## config.mk

```make
export PLATFORM = ihp-sg13g2
export DESIGN_NAME = segment_swapchain
export DESIGN_NICKNAME = d
export VERILOG_FILES = /design/src/rtl/segment_swapchain_pkg.sv /design/src/rtl/segment_swapchain_transition_trigger.sv /design/src/rtl/segment_swapchain.sv
export SDC_FILE = /design/constraint.sdc
export NUM_CORES = 1
export LEC_CHECK = 0
export ABC_AREA = 0
export BUFFER_PORTS_ARGS = -buffer_cell sg13g2_buf_2
export CORE_MARGIN = 22
export CORE_UTILIZATION = 40
export DETAILED_ROUTE_END_ITERATION = 6
export PLACE_DENSITY = 0.66
export SYNTH_ARGS = -nofsm -noshare
export SYNTH_HDL_FRONTEND = slang
export SYNTH_SLANG_ARGS = --single-unit
```

## constraint.sdc

```tcl
create_clock -name CLK -period 1.6 [get_ports CLK]
set_clock_uncertainty 0.05 [all_clocks]
set_input_delay 0.08 -clock CLK [delete_from_list [all_inputs] [get_ports CLK]]
set_output_delay 0.08 -clock CLK [all_outputs]
set_load 0.05 [all_outputs]
```

## src/rtl/segment_swapchain_pkg.sv

```systemverilog
// Shared types for the segment swap chain: transition modes, FSM states
// and a small helper to recognise supported transition modes.
package segment_swapchain_pkg;

  // Transition trigger selector written by the controller register file.
  typedef enum logic [7:0] {
    TRANS_MODE_SYNC_IDX = 8'h00,
    TRANS_MODE_SYS_TIME = 8'h01,
    TRANS_MODE_GPIO     = 8'h02,
    TRANS_MODE_EXT      = 8'hF0
  } transition_mode_t;

  // Swap chain control states.
  typedef enum logic [1:0] {
    ST_IDLE      = 2'd0,
    ST_WAIT_TRIG = 2'd1,
    ST_WAIT_WRAP = 2'd2,
    ST_LOOP      = 2'd3
  } swapchain_state_t;

  localparam int DefaultIdxWidth = 15;
  localparam int DefaultRepWidth = 16;
  localparam int SysTimeWidth    = 56;
  localparam int GpioWidth       = 4;

  // True for every transition mode the swap chain knows how to handle.
  function automatic logic is_known_mode(input logic [7:0] mode);
    logic known;
    known = 1'b0;
    case (mode)
      TRANS_MODE_SYNC_IDX,
      TRANS_MODE_SYS_TIME,
      TRANS_MODE_GPIO,
      TRANS_MODE_EXT:      known = 1'b1;
      default:             known = 1'b0;
    endcase
    return known;
  endfunction

endpackage

```

## src/rtl/segment_swapchain_transition_trigger.sv

```systemverilog
// Transition trigger: captures the mode and target value on a latch pulse,
// then reports (while enabled) the cycle on which the transition condition
// holds. The owner leaves its waiting state on that cycle, so the output
// behaves as a single-cycle pulse.
module transition_trigger
  import segment_swapchain_pkg::*;
(
  input  logic                    clk,
  input  logic                    rst,
  input  logic                    latch,
  input  logic                    enable,
  input  logic [7:0]              mode,
  input  logic [SysTimeWidth-1:0] value,
  input  logic [SysTimeWidth-1:0] sys_time,
  input  logic [GpioWidth-1:0]    gpio_in,
  output logic                    trig
);

  logic [7:0]              mode_q;
  logic [SysTimeWidth-1:0] time_q;
  logic [1:0]              sel_q;
  logic                    gpio_prev;
  logic                    hit;

  // Capture the request; the GPIO edge register starts at the level seen
  // at latch time so an input that is already high does not fire.
  always_ff @(posedge clk) begin
    if (rst) begin
      mode_q    <= TRANS_MODE_SYNC_IDX;
      time_q    <= '0;
      sel_q     <= '0;
      gpio_prev <= 1'b0;
    end else if (latch) begin
      mode_q    <= mode;
      time_q    <= value;
      sel_q     <= value[1:0];
      gpio_prev <= gpio_in[value[1:0]];
    end else begin
      gpio_prev <= gpio_in[sel_q];
    end
  end

  // Decode the latched mode into a trigger condition.
  always_comb begin
    hit = 1'b0;
    case (mode_q)
      TRANS_MODE_SYNC_IDX: hit = 1'b1;
      TRANS_MODE_EXT:      hit = 1'b1;
      TRANS_MODE_SYS_TIME: hit = (sys_time >= time_q);
      TRANS_MODE_GPIO:     hit = gpio_in[sel_q] & ~gpio_prev;
      default:             hit = 1'b0;
    endcase
    trig = enable & hit;
  end

endmodule

```

## src/rtl/segment_swapchain.sv

```systemverilog
// Segment swap chain: switches the active BRAM segment between the two
// sample buffers on an index-wrap boundary after a transition trigger,
// counts repetitions of the new segment and freezes output on completion.
//
// Handshake: there is no valid/ready pair here. UPDATE_SETTINGS and
// IDX_VALID are single-cycle strobes that are always accepted; the only
// back-pressure visible to the controller is BUSY, which stays high from
// an accepted update until the requested segment has been swapped in.
module segment_swapchain
  import segment_swapchain_pkg::*;
#(
  parameter int IdxWidth = DefaultIdxWidth,
  parameter int RepWidth = DefaultRepWidth
) (
  input  logic                    CLK,
  input  logic                    RST,
  input  logic                    UPDATE_SETTINGS,
  input  logic                    REQ_RD_SEGMENT,
  input  logic [RepWidth-1:0]     REP,
  input  logic [7:0]              TRANSITION_MODE,
  input  logic [63:0]             TRANSITION_VALUE,
  input  logic [SysTimeWidth-1:0] SYS_TIME,
  input  logic [GpioWidth-1:0]    GPIO_IN,
  input  logic [IdxWidth-1:0]     IDX_IN,
  input  logic                    IDX_VALID,
  input  logic [IdxWidth-1:0]     CYCLE,
  output logic                    SEGMENT,
  output logic [IdxWidth-1:0]     IDX_OUT,
  output logic                    STOP,
  output logic                    BUSY,
  output swapchain_state_t        DBG_STATE
);

  // All-ones repetition count means play forever.
  localparam logic [RepWidth-1:0] RepInfinite = '1;

  swapchain_state_t    state_q, state_d;
  logic                segment_q, segment_d;
  logic                stop_q, stop_d;
  logic                busy_q, busy_d;
  logic [RepWidth-1:0] rep_cnt_q, rep_cnt_d;
  logic [IdxWidth-1:0] idx_out_q;

  // Latched request fields.
  logic                req_seg_q;
  logic [RepWidth-1:0] rep_q;
  logic                ext_q;

  logic wrap;
  logic accept;
  logic trig_en;
  logic trig;

  // Only the low 56 bits carry a time target or GPIO selector.
  logic unused_value_hi;
  assign unused_value_hi = ^TRANSITION_VALUE[63:SysTimeWidth];

  // A wrap is the index returning to zero; this also covers CYCLE==0.
  assign wrap    = IDX_VALID && (IDX_IN == '0);
  // Updates with an unsupported mode are dropped.
  assign accept  = UPDATE_SETTINGS && is_known_mode(TRANSITION_MODE);
  // An update in the same cycle wins over a trigger.
  assign trig_en = (state_q == ST_WAIT_TRIG) && !UPDATE_SETTINGS;

  transition_trigger u_trigger (
    .clk      (CLK),
    .rst      (RST),
    .latch    (accept),
    .enable   (trig_en),
    .mode     (TRANSITION_MODE),
    .value    (TRANSITION_VALUE[SysTimeWidth-1:0]),
    .sys_time (SYS_TIME),
    .gpio_in  (GPIO_IN),
    .trig     (trig)
  );

  // Next-state and output decisions; an update overrides any wrap or
  // trigger seen on the same cycle.
  always_comb begin
    state_d   = state_q;
    segment_d = segment_q;
    stop_d    = stop_q;
    busy_d    = busy_q;
    rep_cnt_d = rep_cnt_q;
    if (UPDATE_SETTINGS) begin
      if (accept) begin
        state_d   = ST_WAIT_TRIG;
        busy_d    = 1'b1;
        rep_cnt_d = '0;
      end else begin
        state_d = ST_IDLE;
        busy_d  = 1'b0;
      end
    end else begin
      case (state_q)
        ST_IDLE: begin
          state_d = ST_IDLE;
        end
        ST_WAIT_TRIG: begin
          if (trig) state_d = ST_WAIT_WRAP;
        end
        ST_WAIT_WRAP: begin
          if (wrap) begin
            segment_d = req_seg_q;
            stop_d    = 1'b0;
            busy_d    = 1'b0;
            rep_cnt_d = '0;
            state_d   = (rep_q == RepInfinite) ? ST_IDLE : ST_LOOP;
          end
        end
        ST_LOOP: begin
          if (wrap) begin
            if (rep_cnt_q == rep_q) begin
              // External mode falls back to endless play of the other
              // segment instead of stopping.
              if (ext_q) segment_d = ~segment_q;
              else       stop_d    = 1'b1;
              state_d = ST_IDLE;
            end else begin
              rep_cnt_d = rep_cnt_q + RepWidth'(1);
            end
          end
        end
        default: begin
          state_d = ST_IDLE;
        end
      endcase
    end
  end

  // Control state registers.
  always_ff @(posedge CLK) begin
    if (RST) begin
      state_q   <= ST_IDLE;
      segment_q <= 1'b0;
      stop_q    <= 1'b0;
      busy_q    <= 1'b0;
      rep_cnt_q <= '0;
    end else begin
      state_q   <= state_d;
      segment_q <= segment_d;
      stop_q    <= stop_d;
      busy_q    <= busy_d;
      rep_cnt_q <= rep_cnt_d;
    end
  end

  // Latched request fields, refreshed on every accepted update.
  always_ff @(posedge CLK) begin
    if (RST) begin
      req_seg_q <= 1'b0;
      rep_q     <= '0;
      ext_q     <= 1'b0;
    end else if (accept) begin
      req_seg_q <= REQ_RD_SEGMENT;
      rep_q     <= REP;
      ext_q     <= (TRANSITION_MODE == TRANS_MODE_EXT);
    end
  end

  // Registered read index; once stopped the last sample is held so the
  // output freezes on the final entry of the segment.
  always_ff @(posedge CLK) begin
    if (RST) idx_out_q <= '0;
    else     idx_out_q <= stop_d ? CYCLE : IDX_IN;
  end

  assign SEGMENT   = segment_q;
  assign STOP      = stop_q;
  assign BUSY      = busy_q;
  assign IDX_OUT   = idx_out_q;
  assign DBG_STATE = state_q;

endmodule

```

==> results of run 1 <==
-- metal layers --
layer   routed length [um]  GRT usage [%]
Metal5                   0              0
Metal4                 767              0
Metal3               14080          13.87
Metal2               17720          22.67
-- report_power, final --
group          internal, mW  switching [mW]
clock                  2.97            1.19
sequential             4.06         0.00712
combinational         0.325           0.248
total                  7.36            1.45
-- worst register-to-register path, stage delays in order (launching register included) --
cell      delay [ns]
dfrbpq_2        0.20
buf_8           0.08
nand3_1         0.11
or4_1           0.25
nor2_2          0.07
and3_2          0.17
buf_1           0.10
nand3_1         0.14
nor4_2          0.13
a21oi_1         0.06
nor2_1          0.06
-- synthesized netlist by cell type (3+ instances only) --
master	number	area share [%]
buf_8	3	0.57
xnor2_1	24	2.8
a21o_1	6	0.61
buf_1	32	1.9
a21oi_1	126	9.2
and2_1	7	0.51
nand3_1	17	1.2
dfrbpq_1	119	47
o21ai_1	36	2.6
and3_1	6	0.61
nand2b_1	70	5.1
nor3_1	13	0.95
nor2_1	34	2.0
inv_1	42	1.8
nand4_1	17	1.5
a221oi_1	10	1.2
nor4_1	14	1.2
nand3b_1	3	0.31
xor2_1	12	1.4
a22oi_1	7	0.61
and4_1	3	0.35
nand2_1	184	11
or4_1	6	0.70
buf_2	7	0.51
nor2b_1	33	2.4
-- layout by cell type (no fill, tap or decap), types with 2 or more instances in the layout --
master,count
buf_2,199
nand2_1,184
a21oi_1,124
tiehi,119
dfrbpq_1,107
dlygate4sd3_1,103
buf_1,87
nand2b_1,70
inv_1,51
buf_8,42
o21ai_1,36
nor2_1,32
nor2b_1,32
xnor2_1,24
nand4_1,17
nand3_1,17
buf_16,16
nor3_1,12
xor2_1,12
dfrbpq_2,12
a221oi_1,10
nor4_2,9
a22oi_1,7
nor4_1,7
and2_1,7
or4_1,6
a21o_1,6
and3_1,5
dlygate4sd2_1,5
nor2_2,4
nand3b_1,3
and4_1,3
mux4_1,2
a21oi_2,2
buf_4,2
-- state kept, by name, indices dropped and copies added, names as in the netlist --
signal and cells:
BUSY 1, DBG_STATE 2, rep_cnt_q 16, SEGMENT 1
u_trigger.time_q 55, u_trigger.gpio_prev 1, u_trigger.mode_q 8, STOP 1
req_seg_q 1, rep_q 16, IDX_OUT 15, u_trigger.sel_q 1
ext_q 1
-- final timing paths --
check	to	cells past startpoint	start	slack, ns
worst max-delay path	rep_cnt_q[14]	10	rep_cnt_q[3]	0.06
worst min-delay path	IDX_OUT[0]	3	IDX_IN[0]	0.02
worst max register to register	rep_cnt_q[14]	10	rep_cnt_q[3]	0.06
worst min register to register	u_trigger.mode_q[3]	1	u_trigger.mode_q[3]	0.24
-- per-stage QoR --
step | worst slack (ns) | instance area, um2 | power [mW] | utilization, %
after floorplan | 0.08819 | 13260 | 4.283 | -
after global placement | -0.05923 | 15340 | 4.493 | 50.22
after detailed placement | -0.01762 | 15340 | 4.498 | 50.22
after CTS | 0.01002 | 18680 | 8.848 | 61.14
after global routing | -0.04640 | 18940 | 9.069 | 61.99
final | 0.05928 | 18940 | 8.811 | 61.99
-- timing repair --
| action | CTS | global route |
|---|---|---|
| gates resized for setup | 1 | 42 |
| endpoints found under the setup margin | 10 | 32 |
| hold buffers | 108 | 0 |
| pin swaps | 1 | 22 |
| setup buffers | 1 | 19 |
| hold endpoints to repair | 93 | 0 |
-- logic make-up (layout without fill, tap and decap cells) --
group                  after synthesis  count (layout)  synth area share (%)
AO/OA/AOI/OAI                      185             185                 14.24
XOR/XNOR                            36              36                 4.212
buffers and inverters               87             505                 5.396
flip-flops                         119             119                 46.99
multiplexers                         2               2                0.6142
other                                1             119               0.05850
AND/OR/NAND/NOR                    414             414                 28.49
-- layout make-up --
cell class / count / area share [%]
Timing Repair Buffer: 405 / 23.41
Clock buffer: 49 / 7.943
Sequential cell: 119 / 30.90
Inverter: 42 / 1.207
Tie cell: 119 / 4.561
Multi-Input combinational cell: 637 / 31.72
Clock inverter: 9 / 0.2587
==> metrics, run 1 <==
chip width ~220 um; slew margin rel. 89.28%; slowest stage cell, crit path or4_1; vias in the first global route ~7,300; max incr delay on CP 0.25 ns; Clock transition at path regs 0.02 ns; I/O pin cnt 203; Final nets 1,556; CP endpoint kind flip-flop; DR WL/cell 23.60 um; CTS tree built; status finished, violations left; Mapped Area 0.01241 mm2; final hold vios 0; Port Buffers 194; worst path arrival time 1.73 ns; global-route wire length before repair 49,050 um; Multi-input gate area 0.006007 mm2; number of H-tree levels 5; CP Launch Type flip-flop; core box area 0.03055 mm2; root buf cell buf_8; share of layout cells above drive strength 1 about a fifth; clock sink count between 100 and 150; Yosys reg bits 119; vias after detailed routing 7,151; routability cong. a little under 0.6; failing checks max-fanout violations; largest net degree at the start of global routing 17; PD cells ~470 mW/mm2; Final TNS setup 0 ns; Rows 46; Largest delay share family, worst path simple AND/OR/NAND/NOR gates; DRT iter0 DRCs 314; most frequent CP cell nand3_1; max-fanout violation count 1; final non-filler cell total 1,380; Die Y ~220 um; # fillers about 1,600; Slew Limit Fails 0; Peak VDD IR 8769 uV; worst slew pin tran 0.2688 ns; minimum clock period 1.541 ns; Crit Path Category reg -> reg; highest clock rate around 0.65 GHz; Synth warnings 1; Yosys cell types 33; Routed Antenna Nets 0; crit-path cells buf_8 -> nand3_1 -> or4_1 -> nor2_2 -> and3_2 -> buf_1 -> nand3_1 -> nor4_2 -> a21oi_1 -> nor2_1; ANT cells 0; Max Cap Violations 0; register area 0.005851 mm2; global-route usage over all layers ~9%; n_taps 0; Syn-to-layout area delta 52.63%; Cells after DPL 1,202; final worst-path cycle share 96.30%; Residual DRC 0; crit-path max FO 4; vias per inst between 5 and 6; drt first pass iters 5; CTS buffer count about 50; most common flop cell mapped by yosys dfrbpq_1; WP buf/inv 2; post-DP HPWL around 24,000 um; average cell area after synthesis 14.70 um2; starting density of the core 40.62%; Skew-Pair Late Insertion Delay 0.37 ns; Final Hold Slack 0.02127 ns; CP required 1.79 ns; CTS Buffer Depth 3; P_leak between 800 and 900 nW; die area 0.04845 mm2; Post-Route WL 32,570 um; unrepaired setup endpoints after global routing yes; grt total ovfl 0; Seq/Total Area, Yosys 46.99%; Setup Viol. Count Final 0; Hold Path Class in -> reg; post-synthesis instance total 844; initial antenna violation count 0
Note: power is estimated with default switching activity, not from simulation.
==> run 2, diff against run 1 <==
--- a/config.mk
+++ b/config.mk
@@ -10,6 +10,7 @@
 export CORE_MARGIN = 22
 export CORE_UTILIZATION = 40
 export DETAILED_ROUTE_END_ITERATION = 6
+export HOLD_SLACK_MARGIN = 0.1
 export PLACE_DENSITY = 0.66
 export SYNTH_ARGS = -nofsm -noshare
 export SYNTH_HDL_FRONTEND = slang
==> metrics, run 2 (same netlist as run 1, synthesis figures left out) <==
Slew Limit Fails 0; unrepaired setup endpoints after global routing yes; Crit Path Category in -> reg; Hold Path Class in -> reg; chip width 220.1 um; crit-path max FO 8; failing checks max-fanout violations, negative setup slack; CP Launch Type primary input; vias per inst 5.202; post-DP HPWL 23,870 um; Peak VDD IR 8770 uV; core box area 0.03055 mm2; Final Hold Slack ~0.12 ns; Max Cap Violations 0; Rows 46; routability cong. 0.5812; PD cells 455.7 mW/mm2; global-route usage over all layers 9.080%; vias after detailed routing 7,309; CP required 1.79 ns; max-fanout violation count 1; ANT cells 0; worst path arrival time 1.82 ns; minimum clock period 1.630 ns; Largest delay share family, worst path buffers and inverters; root buf cell buf_8; CTS Buffer Depth 3; DRT iter0 DRCs 290; Residual DRC 0; WP buf/inv 5; Largest register FFs 55; commonest non-fill, non-tap cell in the layout buf_2; n_taps 0; clock sink count 119; share of layout cells above drive strength 1 20.64%; Port Buffers a little under 200; P_leak around 840 nW; drt first pass iters 4; largest net degree at the start of global routing 17; Final nets between 1,500 and 2,000; Syn-to-layout area delta 56.29%; slew margin rel. 90.01%; crit-path cells dlygate4sd3_1 -> nor4_2 -> nand4_1 -> buf_2 -> buf_1 -> buf_1 -> or3_2 -> buf_8 -> or4_1 -> a21oi_1; DR WL/cell 24.03 um; Worst Slack Setup Final -0.03036 ns; most flop-heavy register u_trigger.time_q; Routed Antenna Nets 0; die area 0.04845 mm2; worst slew pin tran between 0.2 and 0.3 ns; biggest regs u_trigger.time_q: 55 flops, rep_cnt_q: 16 flops, rep_q: 16 flops; DR WL Metal4 1136 um; CTS tree built; final non-filler cell total between 1,000 and 1,500; grt total ovfl 0; max incr delay on CP 0.41 ns; Post-Route WL 33,760 um; global-route wire length before repair 50,030 um; Hold Path Origin SYS_TIME[52]; most frequent CP cell buf_1; routed length on Metal3 14,250 um; Die Y 220.1 um; starting density of the core 40.62%; number of H-tree levels 5; Clock transition at path regs 0.02 ns; WL Metal2 18,380 um; CTS buffer count 49; Cells after DPL between 1,000 and 1,500; final worst-path cycle share 101.9%; status finished, violations left; r2r startpoint rep_cnt_q[6]; vias in the first global route around 7,400; Skew-Pair Late Insertion Delay around 0.37 ns; initial antenna violation count 0; CP endpoint kind flip-flop; Setup Viol. Count Final 8; most frequent cells in the layout 197 x buf_2, 178 x nand2_1, 130 x dlygate4sd3_1; Place WS -0.01762 ns; slowest stage cell, crit path dlygate4sd3_1; final hold vios 0; highest clock rate around 0.6 GHz; I/O pin cnt 203; CP Launch Point IDX_IN[10]
[run 2: cell types whose count changed in the layout (fill, tap and decap cells not counted)]
cell,delta
a21oi_1,-4
a21oi_2,+4
buf_1,-1
buf_2,-2
dfrbpq_1,+7
dfrbpq_2,-7
dlygate4sd2_1,+1
dlygate4sd3_1,+27
nand2_1,-6
nand2_2,+6
nor3_1,+1
nor3_2,-1
[run 2: final cells by class]
class	instances	area, um2
multi-input cells	637	6044
tie cells	119	863.7
inverters	42	228.6
repair buffers	430	4863
fillers	1584	11160
clock buffers	49	1504
flip-flops and latches	119	5839
clock inverters	9	48.99
[run 2: metal layers]
metal / vias up / GRT usage [%] / share of wire (%)
Metal1: 3927 / - / -
Metal2: 3218 / 23.36 / 54
Metal3: 164 / 13.99 / 42
Metal4: 0 / 0.02753 / 3.4
Metal5: - / 0 / 0
[run 2: path summary, 6_finish.rpt]
| path | endpoint | slack, ns | depth (start not counted) |
|---|---|---|---|
| setup / recovery | rep_cnt_q[10] | -0.03 | 10 |
| hold / removal | DBG_STATE[0] | 0.12 | 6 |
| setup reg to reg | IDX_OUT[6] | 0.05 | 9 |
| hold reg to reg | u_trigger.mode_q[2] | 0.24 | 1 |
[run 2: what timing repair did]
action / 4_1_cts / 5_1_grt
gates resized for setup: 1 / 48
setup endpoints to repair: 10 / 33
setup buffers: 1 / 20
endpoints found under the hold margin: 109 / 6
hold buffers: 130 / 6
pin swaps: 1 / 28
[run 2: worst register-to-register path: cells and delay by family, from the launching register on]
family	cells	stage delay, ns
xor+xnor	1	0.09
buf+inv	2	0.23
simple gates	4	0.59
compound gates	2	0.25
flops	1	0.20
[run 2: per-stage QoR]
stage | util (%) | total power [mW] | cell area [um2] | setup TNS (ns)
after global placement | 50.22 | 4.493 | 15340 | -0.7187
after global routing | 63.48 | 9.091 | 19390 | -2.923
after CTS | 62.32 | 8.861 | 19040 | 0
after floorplan | - | 4.283 | 13260 | 0
final | 63.48 | 8.836 | 19390 | -0.1259
after detailed placement | 50.22 | 4.498 | 15340 | -0.06925
[run 2: where the power goes]
part	internal, mW	switching (mW)
combinational	0.342	0.255
sequential	4.06	0.00730
clock	2.97	1.19
total	7.38	1.46
==> run 3, diff against run 2 <==
--- a/config.mk
+++ b/config.mk
@@ -7,7 +7,6 @@
 export LEC_CHECK = 0
 export ABC_AREA = 0
 export BUFFER_PORTS_ARGS = -buffer_cell sg13g2_buf_2
-export CORE_MARGIN = 22
 export CORE_UTILIZATION = 40
 export DETAILED_ROUTE_END_ITERATION = 6
 export HOLD_SLACK_MARGIN = 0.1
==> metrics, run 3 (same netlist as run 1, synthesis figures left out) <==
biggest regs u_trigger.time_q: 55 flops, rep_cnt_q: 16 flops, rep_q: 16 flops; crit-path max FO 6; final instance area 0.01944 mm2; core box area 0.03055 mm2; Clock transition at path regs 0.02 ns; vias per inst about 5.3; starting density of the core between 40% and 50%; final hold vios 0; worst slew pin tran 0.2488 ns; reg2reg path depth 9; CP Launch Type primary input; Placed Area between 0.015 and 0.02 mm2; Largest register FFs 55; minimum clock period 1.564 ns; failing checks max-fanout violations; Hold Path Origin SYS_TIME[36]; CP required 1.79 ns; Slew Limit Fails 0; CTS tree built; status finished, violations left; most frequent cells in the layout 207 x buf_2, 182 x nand2_1, 132 x dlygate4sd3_1; Die Y around 210 um; hold depth 6; vias in the first global route 7,561; Peak VDD IR around 8500 uV; global-route usage over all layers about a tenth; largest net degree at the start of global routing 17; Hold Path Class in -> reg; drt first pass iters 4; Final TNS setup 0 ns; highest clock rate 0.6396 GHz; Post-Route WL roughly 32,000 um; DRT iter0 DRCs 371; max-fanout violation count 1; CP endpoint kind flip-flop; # fillers 1,547; WP buf/inv 5; root buf cell buf_8; initial antenna violation count 0; CTS Buffer Depth 3; Final Hold Slack 0.1280 ns; routability cong. around 0.57; grt total ovfl 0; die area 0.04457 mm2; most flop-heavy register u_trigger.time_q; max incr delay on CP about 0.37 ns; slowest stage cell, crit path dlygate4sd3_1; R2R setup slack around 0.080 ns; number of H-tree levels 5; Rows 46; post-DP HPWL 22,730 um; final worst-path cycle share 97.72%; unrepaired setup endpoints after global routing yes; PD cells 454.8 mW/mm2; Routed Antenna Nets 0; Skew-Pair Late Insertion Delay 0.37 ns; r2r startpoint rep_cnt_q[1]; ANT cells 0; crit-path cells dlygate4sd3_1 -> buf_2 -> nor4_1 -> nand4_1 -> buf_2 -> nand2b_1 -> a22oi_1 -> buf_4 -> buf_8 -> nand4_1 -> xor2_1 -> nor2_1; Max Cap Violations 0; Port Buffers 194; commonest non-fill, non-tap cell in the layout buf_2; chip width about 210 um; global-route wire length before repair 49,580 um; worst path arrival time roughly 1.8 ns; share of layout cells above drive strength 1 21.12%; Final nets 1,587; Crit Path Category in -> reg; P_leak 849.3 nW; I/O pin cnt 203; slew margin rel. 90.08%; n_taps 0; Setup Viol. Count Final 0; Syn-to-layout area delta 56.70%; DR WL/cell 22.53 um; clock sink count roughly 120; reg2reg end IDX_OUT[1]; Largest delay share family, worst path buffers and inverters; CTS buffer count 49; vias after detailed routing 7,447; Residual DRC 0; hold endpoint DBG_STATE[1]
==> run 3: cell count changes in the layout (fill, tap and decap cells not counted), sizes merged <==
cell         previous run  this run
buf                   343       353
dlygate4sd2             6         0
dlygate4sd3           130       132
==> run 3: cell type report <==
class	instances	area (um2)	share of cell area (%)
clock buffer	49	1504	7.737
clock inverter	9	48.99	0.2520
tie	119	863.7	4.442
sequential	119	5853	30.11
inverter	42	228.6	1.176
timing repair buffer	436	4935	25.38
multi-input combinational	637	6007	30.90
==> run 3: routing by layer <==
| layer | routed length [um] | vias to the layer above | GRT usage [%] |
|---|---|---|---|
| Metal1 | - | 3943 | - |
| Metal5 | 0 | - | 0 |
| Metal4 | 702 | 0 | 0.03973 |
| Metal2 | 17660 | 3357 | 24.73 |
| Metal3 | 13430 | 147 | 14.66 |
==> run 3: worst max-delay path by stage <==
stage	from	to	slack, ns	cells past startpoint
finish	IDX_IN[1]	rep_cnt_q[5]	0.04	12
floorplan	rep_cnt_q[0]	rep_cnt_q[15]	0.09	10
global placement	IDX_IN[6]	IDX_OUT[13]	-0.05	11
CTS	u_trigger.mode_q[5]	DBG_STATE[1]	0.03	8
global route	rep_cnt_q[3]	IDX_OUT[1]	-0.03	9
detailed placement	IDX_IN[6]	IDX_OUT[13]	-0.08	11
==> run 3: worst min-delay path, delay by kind of cell <==
kind / cells / cell delay [ns]
buf+inv: 1 / 0.06
simple gates: 2 / 0.09
compound gates: 3 / 0.25
==> run 3: power by group <==
group	switching, mW	internal (mW)	total (mW)
registers	0.00774	4.06	4.07
logic	0.249	0.341	0.589
clock network	1.21	2.97	4.18
total	1.46	7.38	8.84
==> run 3: what timing repair did <==
item / in CTS / in global routing
hold buffers: 132 / 0
hold endpoints to repair: 104 / 0
resized for setup: 1 / 35
setup buffers: 0 / 13
endpoints found under the setup margin: 2 / 25
pin swaps: 0 / 27
==> run 3: through the flow <==
stage / instances / utilization (%) / setup WS [ns] / total power, mW
floorplan: 962 / - / 0.08819 / 4.283
global placement: 1209 / 50.52 / -0.05397 / 4.496
detailed placement: 1209 / 50.52 / -0.08080 / 4.499
CTS: 1399 / 62.69 / 0.03221 / 8.878
global route: 1411 / 63.64 / -0.02751 / 9.105
finish: 1411 / 63.64 / 0.03648 / 8.842
